**src/rtl/prog_loader_pkg.sv**
```systemverilog
// prog_loader_pkg: shared state encodings and constants for the UART program loader
package prog_loader_pkg;
    typedef enum logic [1:0] {R_IDLE, R_START, R_DATA, R_STOP} rx_state_t;
    typedef enum logic [2:0] {L_IDLE, L_CNT_H, L_CNT_L, L_DAT_H, L_DAT_L, L_DONE, L_ERR} ld_state_t;
    localparam logic [7:0] SYNC_BYTE = 8'h55;
endpackage

```
**src/rtl/prog_loader_uart_rx.sv**
```systemverilog
// uart_rx: 8N1 receiver with two-flop input synchronizer, one-cycle byte_valid / frame_err pulses
module uart_rx
    import prog_loader_pkg::*;
#(
    parameter int CLKS_PER_BIT = 434
) (
    input  logic       clk,
    input  logic       rst,
    input  logic       rx,
    output logic [7:0] byte_out,
    output logic       byte_valid,
    output logic       frame_err
);
    localparam int CW = $clog2(CLKS_PER_BIT);
    localparam logic [CW-1:0] FULL = CW'(CLKS_PER_BIT - 1);
    localparam logic [CW-1:0] HALF = CW'(CLKS_PER_BIT / 2 - 1);

    rx_state_t st, st_n;
    logic [1:0] sync;
    logic prev, rxs;
    logic [CW-1:0] baud, baud_n;
    logic [2:0] bit_idx, bit_n;
    logic [7:0] sh_n;
    logic bv_n, fe_n;

    assign rxs = sync[1];

    always_ff @(posedge clk) begin
        if (rst) begin
            st <= R_IDLE;
            sync <= 2'b11;
            prev <= 1'b1;
            baud <= '0;
            bit_idx <= '0;
            byte_out <= '0;
            byte_valid <= 1'b0;
            frame_err <= 1'b0;
        end else begin
            st <= st_n;
            sync <= {sync[0], rx};
            prev <= rxs;
            baud <= baud_n;
            bit_idx <= bit_n;
            byte_out <= sh_n;
            byte_valid <= bv_n;
            frame_err <= fe_n;
        end
    end

    always_comb begin
        st_n = st;
        baud_n = baud + CW'(1);
        bit_n = bit_idx;
        sh_n = byte_out;
        bv_n = 1'b0;
        fe_n = 1'b0;
        case (st)
            R_IDLE: begin
                baud_n = '0;
                if (prev && !rxs) st_n = R_START;
            end
            R_START: if (baud == HALF) begin
                baud_n = '0;
                st_n = rxs ? R_IDLE : R_DATA;
            end
            R_DATA: if (baud == FULL) begin
                baud_n = '0;
                sh_n = {rxs, byte_out[7:1]};
                bit_n = bit_idx + 3'd1;
                if (bit_idx == 3'd7) st_n = R_STOP;
            end
            R_STOP: if (baud == FULL) begin
                baud_n = '0;
                st_n = R_IDLE;
                bv_n = rxs;
                fe_n = !rxs;
            end
            default: st_n = R_IDLE;
        endcase
    end
endmodule

```
**src/rtl/prog_loader.sv**
```systemverilog
// prog_loader: receives a sync/count/word stream over UART and writes it into instruction memory
module prog_loader
    import prog_loader_pkg::*;
#(
    parameter int          CLKS_PER_BIT = 434,
    parameter logic [15:0] BASE_ADDR    = 16'h0000
) (
    input  logic        clk,
    input  logic        rst,
    input  logic        rx,
    output logic [15:0] mem_addr,
    output logic [15:0] mem_data,
    output logic        mem_we,
    output logic        busy,
    output logic        done,
    output logic        err
);
    ld_state_t state, state_n;
    logic [7:0] rx_byte, hi, hi_n;
    logic byte_valid, frame_err, we_n;
    logic [15:0] cnt, cnt_n, addr_n, data_n;

    uart_rx #(.CLKS_PER_BIT(CLKS_PER_BIT)) u_rx (
        .clk(clk),
        .rst(rst),
        .rx(rx),
        .byte_out(rx_byte),
        .byte_valid(byte_valid),
        .frame_err(frame_err)
    );

    assign busy = state inside {L_CNT_H, L_CNT_L, L_DAT_H, L_DAT_L};
    assign done = state == L_DONE;
    assign err = state == L_ERR;

    always_ff @(posedge clk) begin
        if (rst) begin
            state <= L_IDLE;
            cnt <= '0;
            hi <= '0;
            mem_addr <= BASE_ADDR;
            mem_data <= '0;
            mem_we <= 1'b0;
        end else begin
            state <= state_n;
            cnt <= cnt_n;
            hi <= hi_n;
            mem_addr <= addr_n;
            mem_data <= data_n;
            mem_we <= we_n;
        end
    end

    // the write strobe cycle stays in L_DAT_L so busy covers it; advance happens the cycle after
    always_comb begin
        state_n = state;
        cnt_n = cnt;
        hi_n = hi;
        addr_n = mem_addr;
        data_n = mem_data;
        we_n = 1'b0;
        case (state)
            L_IDLE, L_DONE: if (byte_valid && rx_byte == SYNC_BYTE) begin
                state_n = L_CNT_H;
                addr_n = BASE_ADDR;
            end
            L_CNT_H: if (byte_valid) begin
                cnt_n[15:8] = rx_byte;
                state_n = L_CNT_L;
            end
            L_CNT_L: if (byte_valid) begin
                cnt_n[7:0] = rx_byte;
                state_n = ({cnt[15:8], rx_byte} == 16'd0) ? L_DONE : L_DAT_H;
            end
            L_DAT_H: if (byte_valid) begin
                hi_n = rx_byte;
                state_n = L_DAT_L;
            end
            L_DAT_L: if (mem_we) begin
                addr_n = mem_addr + 16'd1;
                cnt_n = cnt - 16'd1;
                state_n = (cnt == 16'd1) ? L_DONE : L_DAT_H;
            end else if (byte_valid) begin
                we_n = 1'b1;
                data_n = {hi, rx_byte};
            end
            default: ;
        endcase
        if (frame_err && busy) begin
            state_n = L_ERR;
            we_n = 1'b0;
        end
    end
endmodule

```
**config.mk**
```make
export PLATFORM = asap7
export DESIGN_NAME = prog_loader
export DESIGN_NICKNAME = d
export VERILOG_FILES = /design/src/rtl/prog_loader_pkg.sv /design/src/rtl/prog_loader_uart_rx.sv /design/src/rtl/prog_loader.sv
export SDC_FILE = /design/constraint.sdc
export NUM_CORES = 1
export LEC_CHECK = 0
export ABC_AREA = 1
export BUFFER_PORTS_ARGS = -buffer_cell BUFx2_ASAP7_75t_R
export CAP_MARGIN = 20
export CORE_MARGIN = 2.5
export CORE_UTILIZATION = 50
export CORNER = TC
export DETAILED_ROUTE_END_ITERATION = 7
export PLACE_DENSITY_LB_ADDON = 0.05
export SLEW_MARGIN = 40
export SYNTH_ARGS = -nofsm -noshare
export SYNTH_HDL_FRONTEND = slang
export SYNTH_HIERARCHICAL = 1
export SYNTH_MINIMUM_KEEP_SIZE = 0
export SYNTH_SLANG_ARGS = --single-unit
```
**constraint.sdc**
```tcl
# times in ps, capacitances in fF
create_clock -name clk -period 300 [get_ports clk]
set_clock_uncertainty 15 [all_clocks]
set_input_delay 15 -clock clk [delete_from_list [all_inputs] [get_ports clk]]
set_output_delay 15 -clock clk [all_outputs]
set_load 1 [all_outputs]
```
==> impl_metrics.py, run 1 <==
metrics = {
    "hold_path": {
        "min_path_type": "in -> reg",
        "holdPathStages": 6,
        "hold_start": "rst",
        "min_to": "u_rx/st[1]",
    },
    "grt": {
        "grt_usage_pct": 6.142,
        "grt_max_degree": 42,
        "grt.overflow.total": 0,
        "grt_pass1_vias": 5302,
        "grt_pass1_wl_mm": 2.478,
    },
    "place": {
        "place_area_um2": 84.99,
        "place.detailed.hpwl_mm": 1.161,
        "gp_congestion": 0.5772,
        "port_buffers": 38,
    },
    "critical_path": {
        "r2r-end": "mem_data[9]",
        "path_buf_inv": 2,
        "cp_common_cell": "NOR2x2",
        "critPathKind": "reg -> reg",
        "rr_worst_depth": 8,
        "endpoint_kind": "flop",
        "rrSetupSlack_ps": 4,
        "r2r_start": "state[0]",
        "slowest_stage": "DFFHQNx1",
        "critPathMaxStageDelay_ps": 62,
        "worstPathRequired_ps": 339,
        "arrival_ps": 336,
        "critPathTopFamily": "simple AND/OR/NAND/NOR gates",
        "path_cells": "INVx2 -> NOR2x2 -> NAND2x2 -> NOR2x2 -> AND2x2 -> BUFx6f -> NAND2x1 -> OA211x2",
        "critPathLaunchType": "flop",
        "crit_fanout": 22,
    },
    "drt": {
        "wl_m2_um": 600,
        "first_pass_iters": 2,
        "drcViolationCount": 0,
        "wirelength_mm": 1.510,
        "vias": 5479,
        "m4_length_um": 92,
        "vias_per_cell": 6.609,
        "first_iter_violations": 142,
        "wl_per_cell_um": 1.821,
        "highest-signal-layer": "M5",
        "antenna_left": 0,
        "wl_m3_um": 788,
    },
    "sta": {
        "period_needed_ps": 296.5,
        "rsz0062_at_grt": "yes",
        "setup_tns_ps": 0,
        "setup_viol": 0,
        "slew_violations": 0,
        "slew_headroom_pct": 45.21,
        "hold_viol": 0,
        "fin_crit_sh_pct": 98.83,
        "worst_slew_pin_slew_ps": 175.3,
        "fmax_mhz": 3373,
    },
    "floorplanning": {
        "placementRows": 45,
        "die-area_um2": 305.3,
        "die_x_um": 17.47,
        "start_util_pct": 51.56,
        "die_h_um": 17.47,
        "io_pins": 39,
        "core_um2": 150.9,
    },
    "power_and_ir_drop": {
        "p_leak_nw": 85.93,
        "ir_drop_mv": 4.111,
        "seqPwrFrac_pct": 31.2,
        "fin_total_pwr_w": 0.001277,
        "power.share.combinational_pct": 47.2,
        "power.share.clock_pct": 21.7,
        "intPower_w": 0.0007413,
        "switching_power_w": 0.0005360,
        "pwr_density_cell_nw_per_um2": 14290,
        "switching_share_pct": 41.96,
    },
    "finish": {
        "antenna_cells": 0,
        "layout_commonest_cell": "INVx1",
        "syn2layout_area_growth_pct": 14.88,
        "fin_area_um2": 89.38,
        "nFillCells": 849,
        "final_cell_mix": "INVx1 (96), NAND2x1 (92), DFFHQNx1 (87)",
        "drive_gt1_share_pct": 27.88,
        "nets": 737,
    },
    "synth": {
        "synth_cell_types": 30,
        "synth_area_um2": 77.80,
        "ys_seq_elements": 87,
        "synthesis.nets": 657,
        "synth_area_leaders": "DFFHQNx1 (33%), NAND2x1 (10%), AOI21x1 (9.4%)",
        "synth.largest_area_cell": "DFFHQNx1",
        "ys_seq_area_share_pct": 32.61,
        "syn-instance-count": 654,
        "syn_avg_cell_area_um2": 0.1190,
        "synth_top_area_share_pct": 32.61,
        "synth_warnings": 33,
    },
    "clock_tree": {
        "root_buffer": "BUFx4",
        "htreeDepth": 3,
        "clockBufferDepth": 2,
        "insertion_delay_ps": 68,
        "cts_tree": "done",
        "numClockSinks": 87,
        "cts_made_buffers": 9,
        "path_clk_slew_ps": 31,
    },
    "job": {
        "drv_cap": 0,
    },
    "outcome": {
        "status": "finished, final reports clean",
    },
}
area by class of cell:
class	count	area (um2)	share of cell area (%)
clock buffer	11	1.793	2.007
clock inverter	5	1.239	1.387
inverter	107	4.899	5.481
multi-input combinational	435	45.61	51.03
sequential	87	25.37	28.38
tap	90	2.624	2.936
timing repair buffer	94	7.844	8.777
metal layers:
layer | vias to the layer above | global-route usage (%)
M3 | 178 | 13.18
M5 | 0 | 1.482
M7 | - | 0
M6 | 0 | 0
M2 | 3005 | 13.28
M4 | 36 | 1.544
M1 | 2260 | -
metrics by stage:
stage               instances  util (%)  hold WS [ps]  setup slack [ps]
detailed placement        798     56.32         22.91            0.8202
finish                    829     59.23         9.290             3.506
global route              829     59.23         8.655            -1.830
global placement          798     56.32         21.69             6.471
CTS                       825     58.94         7.459            0.5607
floorplan                 654         -         10.12            -12.95
worst max path at each step:
stage / startpoint / endpoint / slack (ps) / cells past startpoint
after global routing: state[0] / cnt[9] / -2 / 10
final: state[0] / mem_data[9] / 4 / 8
after global placement: state[2] / state[2] / 6 / 11
after detailed placement: state[2] / state[2] / 0.8 / 11
after CTS: state[2] / mem_addr[11] / 0.6 / 10
after floorplan: state[0] / mem_addr[10] / -13 / 10
tightest hold or removal path, stage by stage:
cell and delay [ps]:
BUFx2 13, BUFx2 16, BUFx2 19, BUFx2 21, AOI21x1 8, BUFx2 17
Yosys cell counts:
cell type and number:
AND5x1 2, NAND2x2 4, AND4x1 2, OA211x2 24, BUFx6f 3, AO21x1 47, OR3x1 8, OR4x1 3
INVx2 8, NOR2x2 5, INVx1 98, XNOR2x2 4, NOR3x1 8, NOR3x2 1, BUFx2 20, INVx4 1
NOR2x1 68, DFFHQNx1 87, AND3x1 15, XOR2x2 10, NAND2x1 92, AND2x2 16, OAI21x1 26, AND3x4 1
OA21x2 17, AOI21x1 63, BUFx3 1, OR2x2 1, BUFx4f 1, NAND3x1 18
sequential cells by signal, summed over array words and instances, names as in the netlist:
signal	flops
cnt	16
u_rx/frame_err	1
u_rx/byte_out	8
u_rx/sync	2
u_rx/baud	9
mem_data	16
u_rx/bit_idx	3
state	3
mem_we	1
hi	8
u_rx/prev	1
u_rx/byte_valid	1
u_rx/st	2
mem_addr	16
cells by family after synthesis:
group | after synthesis | synth area share, %
DFF | 87 | 32.61
and+or+nand+nor | 244 | 31.13
AOI/OAI and AO/OA | 177 | 24.46
buffers and inverters | 132 | 8.921
xor gates and xnor gates | 14 | 2.886
power groups by stage:
| stage | Sequential, W | Combinational, W | Clock [W] |
|---|---|---|---|
| 2_1_floorplan | 0.000417 | 0.000474 | 0 |
| 3_5_place_dp | 0.000414 | 0.000568 | 0 |
| 3_3_place_gp | 0.000414 | 0.000563 | 0 |
| 4_1_cts | 0.000399 | 0.000591 | 0.000281 |
| 5_1_grt | 0.000399 | 0.000633 | 0.000292 |
| 6_report | 0.000398 | 0.000602 | 0.000277 |
timing repair:
item	4_1_cts	5_1_grt
setup buffers	3	4
endpoints found under the setup margin	3	30
gates resized for setup	1	3
hold endpoints to repair	30	0
pin swaps	1	1
hold buffers	8	0
(Power assumes the default switching activity.)
==> run 2, diff against run 1 <==
--- a/config.mk
+++ b/config.mk
@@ -5,7 +5,6 @@
 export SDC_FILE = /design/constraint.sdc
 export NUM_CORES = 1
 export LEC_CHECK = 0
-export ABC_AREA = 1
 export BUFFER_PORTS_ARGS = -buffer_cell BUFx2_ASAP7_75t_R
 export CAP_MARGIN = 20
 export CORE_MARGIN = 2.5
==> run 2 against run 1 <==
Fmax up 0.40%. Area after synthesis shrank 16%. Power down 28%. Final area shrank 16%. Global-route usage fell by 0.061 points. Setup slack improved by 1.2 ps. Count of clock-buffer cells in the layout is 3 higher. Die area fell by 12%. First-iteration DRC count grew 0.70%. Critical endpoint is now mem_addr[14].
==> impl_metrics.py, run 2 <==
metrics = {
    "critical_path": {
        "arrival_ps": 335,
        "critPathLaunchType": "flop",
        "crit_fanout": 10,
        "endpoint_kind": "flop",
        "critPathKind": "reg -> reg",
        "worstPathRequired_ps": 340,
    },
    "power_and_ir_drop": {
        "pwr_density_cell_nw_per_um2": 12250,
        "p_leak_nw": 77.41,
        "ir_drop_mv": 4.008,
    },
    "floorplanning": {
        "placementRows": 41,
        "die_x_um": 16.41,
        "start_util_pct": 51.86,
        "die-area_um2": 269.3,
        "die_h_um": 16.41,
        "core_um2": 125.5,
        "io_pins": 39,
    },
    "synth": {
        "syn-instance-count": 513,
        "synthFlopType": "DFFHQNx1",
        "async_flop_share_pct": 0,
        "synth_most_common_cell": "DFFHQNx1",
        "synth.largest_area_cell": "DFFHQNx1",
        "synth_warnings": 33,
        "ys_seq_area_share_pct": 38.97,
        "synth-adder-area-share_pct": 0,
        "syn_avg_cell_area_um2": 0.1269,
        "yosys.area_share.simple_pct": 27.14,
        "synth_area_um2": 65.10,
        "synth_area_leaders": "DFFHQNx1 (39%), OA211x2 (7.2%), NAND2x1 (6.3%)",
        "ys_seq_elements": 87,
        "synth_common_cells": "DFFHQNx1 (87), INVx1 (65), NAND2x1 (47)",
        "synth_cell_types": 41,
        "synth_top_area_share_pct": 38.97,
        "synthXorXnorAreaFrac_pct": 1.478,
        "synth_comb_area_leader": "simple AND/OR/NAND/NOR gates",
        "synth-compound-area-share_pct": 23.92,
        "synthesis.nets": 516,
    },
    "place": {
        "place.detailed.hpwl_um": 973.7,
        "port_buffers": 38,
        "gp_congestion": 0.5375,
        "place_area_um2": 72.29,
    },
    "sta": {
        "rsz0062_at_grt": "yes",
        "setup_viol": 0,
        "slew_violations": 0,
        "period_needed_ps": 295.3,
        "worst_slew_pin_slew_ps": 98.61,
        "fmax_mhz": 3386,
        "slew_headroom_pct": 69.18,
        "fin_crit_sh_pct": 98.44,
        "hold_viol": 0,
    },
    "drt": {
        "wl_per_cell_um": 1.973,
        "first_iter_violations": 143,
        "first_pass_iters": 4,
        "wirelength_mm": 1.336,
        "vias": 4819,
        "drcViolationCount": 0,
        "vias_per_cell": 7.118,
        "antenna_left": 0,
    },
    "finish": {
        "layout_commonest_cell": "DFFHQNx1",
        "nets": 593,
        "final_cell_mix": "DFFHQNx1 (85), INVx1 (62), BUFx3 (49)",
        "syn2layout_area_growth_pct": 15.54,
        "fin_area_um2": 75.22,
        "utilization_pct": 59.92,
        "antenna_cells": 0,
        "nFillCells": 684,
        "drive_gt1_share_pct": 35.97,
        "reg_top3": "cnt x16, mem_addr x16, mem_data x16",
    },
    "clock_tree": {
        "clockBufferDepth": 2,
        "htreeDepth": 3,
        "numClockSinks": 87,
        "root_buffer": "BUFx4",
        "insertion_delay_ps": 65,
        "cts_made_buffers": 9,
        "path_clk_slew_ps": 27,
        "cts_tree": "done",
    },
    "hold_path": {
        "min_path_type": "in -> reg",
    },
    "grt": {
        "grt_usage_pct": 6.081,
        "grt.overflow.total": 0,
        "grt_max_degree": 35,
        "grt_pass1_vias": 4471,
        "grt_pass1_wl_mm": 2.137,
    },
    "job": {
        "drv_cap": 0,
    },
    "outcome": {
        "status": "finished, final reports clean",
    },
}
-- run 2: changes by cell type after synthesis, sizes merged, moves of 7 or more --
cell,delta
NOR2,-58
OA211,+16
NAND2,-48
NAND3,-16
AND3,+21
OR4,+10
XOR2,-7
INV,-41
OR2,+7
OAI21,-16
OR3,+23
AO21,-13
AOI21,-47
NOR3,-7
-- run 2: logic make-up (layout without fill, tap and decap cells) --
| family | count (synthesis) | after routing |
|---|---|---|
| AO/OA/AOI/OAI | 134 | 134 |
| XOR/XNOR | 6 | 6 |
| buffers and inverters | 97 | 179 |
| flip-flops | 87 | 87 |
| AND/OR/NAND/NOR | 189 | 189 |
-- run 2: power breakdown --
group | switching, W | internal, W
sequential | 0.0000125 | 0.000359
combinational | 0.000175 | 0.000138
clock | 0.000122 | 0.000115
total | 0.000310 | 0.000612
-- run 2: metal layers --
metal / global-route usage, % / vias up / routed length [um]
M1: - / 1945 / -
M6: 0 / 0 / 0
M4: 1.770 / 41 / 84
M7: 0 / - / 0
M2: 13.45 / 2643 / 535
M3: 12.47 / 190 / 685
M5: 1.732 / 0 / 30
-- run 2: final cells by class --
class | count | area, um2 | share of cell area, %
clock inverter | 2 | 0.4228 | 0.5621
multi-input combinational | 329 | 34.20 | 45.47
tap | 82 | 2.391 | 3.179
inverter | 66 | 2.945 | 3.915
timing repair buffer | 97 | 8.077 | 10.74
sequential | 87 | 25.40 | 33.77
clock buffer | 14 | 1.779 | 2.365
-- run 2: final timing paths --
| path | cells past startpoint | start | slack, ps | end |
|---|---|---|---|---|
| max reg2reg | 6 | u_rx/byte_out[0] | 5 | mem_addr[14] |
| max | 6 | u_rx/byte_out[0] | 5 | mem_addr[14] |
| min reg2reg | 1 | u_rx/sync[0] | 32 | u_rx/sync[1] |
| min | 5 | rx | 5 | u_rx/sync[0] |
-- run 2: metrics by stage --
| step | hold WS (ps) | power [W] | setup TNS, ps | std cells | setup WS [ps] |
|---|---|---|---|---|---|
| 5_1_grt | 0.9760 | 0.0009519 | -1.184 | 677 | -1.184 |
| 3_5_place_dp | 26.57 | 0.0006830 | 0 | 652 | 5.538 |
| 3_3_place_gp | 26.62 | 0.0006806 | 0 | 652 | 7.914 |
| 4_1_cts | 1.476 | 0.0009108 | 0 | 674 | 4.206 |
| 6_report | 4.655 | 0.0009216 | 0 | 677 | 4.686 |
| 2_1_floorplan | 10.12 | 0.0006325 | 0 | 513 | 2.713 |
-- run 2: worst max-delay path, cell delays in order (launching register included) --
cell	delay [ps]
DFFHQNx1	59
INVx1	17
AND5x1	38
AND4x2	44
OA21x2	44
AND5x2	42
OA221x2	23
-- run 2: timing repair --
action,4_1_cts,5_1_grt
hold buffers,6,0
resized for setup,0,2
setup buffers,0,3
hold endpoints to repair,11,0
endpoints found under the setup margin,0,6
==> run 3, diff against run 2 <==
--- a/config.mk
+++ b/config.mk
@@ -10,6 +10,7 @@
 export CORE_MARGIN = 2.5
 export CORE_UTILIZATION = 50
 export CORNER = TC
+export CTS_CLUSTER_SIZE = 24
 export DETAILED_ROUTE_END_ITERATION = 7
 export PLACE_DENSITY_LB_ADDON = 0.05
 export SLEW_MARGIN = 40
==> constraint.sdc (replaced) <==
# times in ps, capacitances in fF
create_clock -name clk -period 300 [get_ports clk]
set_clock_uncertainty 15 [all_clocks]
set_input_delay 30 -clock clk [delete_from_list [all_inputs] [get_ports clk]]
set_output_delay 30 -clock clk [all_outputs]
set_load 1 [all_outputs]
==> run 3 against run 2 <==
Hold slack improved by 0.41 ps. Count of clock-buffer cells in the layout is the same. Routed wire length is 0.15% lower. Setup slack got worse by 0.42 ps. Global-route usage hardly changed. Critical endpoint unchanged. Largest cell class unchanged.
==> impl_metrics.py, run 3 (synthesis gave the netlist of run 2 again) <==
metrics = {
    "clock_tree": {
        "clockBufferDepth": 2,
        "insertion_delay_ps": 65,
        "path_clk_slew_ps": 27,
        "root_buffer": "BUFx4",
        "cts_tree": "done",
        "htreeDepth": 3,
        "numClockSinks": 87,
        "cts_made_buffers": 9,
    },
    "hold_path": {
        "min_path_type": "in -> reg",
        "hold_start": "rst",
        "min_to": "state[2]",
        "holdPathStages": 3,
    },
    "finish": {
        "nets": 600,
        "drive_gt1_share_pct": 36.88,
        "reg_top3": "cnt x16, mem_addr x16, mem_data x16",
        "nFillCells": 693,
        "fin_area_um2": 75.92,
        "syn2layout_area_growth_pct": 16.62,
        "final_cell_mix": "DFFHQNx1 (85), INVx1 (61), BUFx3 (56)",
        "final_cell_count_no_fill": 684,
        "layout_commonest_cell": "DFFHQNx1",
        "antenna_cells": 0,
    },
    "grt": {
        "grt_pass1_wl_mm": 2.126,
        "grt_usage_pct": 6.045,
        "grt.overflow.total": 0,
        "grt_pass1_vias": 4457,
        "grt_max_degree": 35,
    },
    "critical_path": {
        "crit_cells": 6,
        "path_cells": "INVx2 -> AND5x1 -> AND4x2 -> OA21x2 -> AND5x2 -> OA221x2",
        "rr_worst_depth": 6,
        "rrSetupSlack_ps": 4,
        "critPathTopFamily": "simple AND/OR/NAND/NOR gates",
        "path_buf_inv": 1,
        "critPathKind": "reg -> reg",
        "slowest_stage": "DFFHQNx1",
        "worstPathRequired_ps": 339,
        "r2r-end": "mem_addr[14]",
        "critPathLaunch": "u_rx/byte_out[4]",
        "critPathMaxStageDelay_ps": 61,
        "critPathLaunchType": "flop",
        "r2r_start": "u_rx/byte_out[4]",
        "arrival_ps": 335,
        "crit_fanout": 10,
        "endpoint_kind": "flop",
    },
    "job": {
        "drv_cap": 0,
    },
    "place": {
        "place.detailed.hpwl_um": 973.7,
        "port_buffers": 38,
        "gp_congestion": 0.5375,
        "dp.cells": 652,
        "place_area_um2": 72.29,
    },
    "sta": {
        "fmax_mhz": 3381,
        "hold_viol": 0,
        "slew_headroom_pct": 69.01,
        "slew_violations": 0,
        "rsz0062_at_grt": "yes",
        "fin_crit_sh_pct": 98.58,
        "period_needed_ps": 295.7,
        "setup_tns_ps": 0,
        "setup_viol": 0,
        "worst_slew_pin_slew_ps": 99.18,
    },
    "drt": {
        "wl_per_cell_um": 1.950,
        "vias_per_cell": 7.080,
        "first_iter_violations": 152,
        "antenna_left": 0,
        "wirelength_mm": 1.334,
        "vias": 4843,
        "first_pass_iters": 4,
        "drcViolationCount": 0,
    },
    "floorplanning": {
        "die_x_um": 16.41,
        "io_pins": 39,
        "core_um2": 125.5,
        "start_util_pct": 51.86,
        "die_h_um": 16.41,
        "placementRows": 41,
        "die-area_um2": 269.3,
    },
    "power_and_ir_drop": {
        "ir_drop_mv": 4.020,
        "p_leak_nw": 78.90,
        "pwr_density_cell_nw_per_um2": 12330,
        "fin_total_pwr_w": 0.0009362,
    },
    "outcome": {
        "status": "finished, final reports clean",
    },
}
run 3: changes by cell type in the layout (fill, tap and decap cells not counted):
cell    before  now
BUFx3       49   56
BUFx6f       4    5
INVx2        4    5
BUFx2       47   46
INVx1       62   61
run 3: cell type report:
cell class,count,area [um2],share of cell area [%]
clock inverters,2,0.4228,0.5569
multi-input cells,329,34.20,45.05
flip-flops and latches,87,25.40,33.45
well taps,82,2.391,3.150
clock buffers,14,1.779,2.343
repair buffers,104,8.763,11.54
inverters,66,2.960,3.899
run 3: report_power, final:
part / switching (W) / internal, W
Combinational: 0.000178 / 0.000150
Sequential: 0.0000117 / 0.000359
Clock: 0.000122 / 0.000115
Total: 0.000312 / 0.000624
run 3: through the flow:
step | util [%] | worst slack (ps) | hold WS [ps]
after floorplan | - | 2.713 | 25.12
final | 60.48 | 4.269 | 5.060
after CTS | 59.64 | 1.130 | 5.802
after detailed placement | 57.58 | 5.538 | 32.16
after global routing | 60.48 | -3.444 | 4.665
after global placement | 57.58 | 7.914 | 32.00
run 3: worst min-delay path: cells and delay by family:
family / cells / cell delay, ps
AOI/OAI and AO/OA: 1 / 21
buffers and inverters: 2 / 48
run 3: repair_timing:
| item | CTS | global route |
|---|---|---|
| hold buffers | 5 | 0 |
| pin swaps | 0 | 4 |
| hold endpoints to repair | 5 | 0 |
| setup endpoints to repair | 1 | 6 |
| gates resized for setup | 1 | 2 |
| setup buffers | 0 | 11 |
run 3: layer usage:
metal	wire, um	GRT usage, %	up-vias	part of all wire [%]
M1	-	-	1959	-
M2	531	13.37	2638	40
M3	681	12.38	203	51
M4	88	1.770	43	6.6
M5	32	1.732	0	2.4
M6	0	0	0	0
M7	0	0	-	0
run 3: worst max-delay path by stage:
stage / to / slack [ps]
final: mem_addr[14] / 4
after global placement: mem_addr[14] / 8
after global routing: busy / -3
after CTS: busy / 1
after detailed placement: mem_addr[14] / 6
after floorplan: u_rx/bit_idx[1] / 3
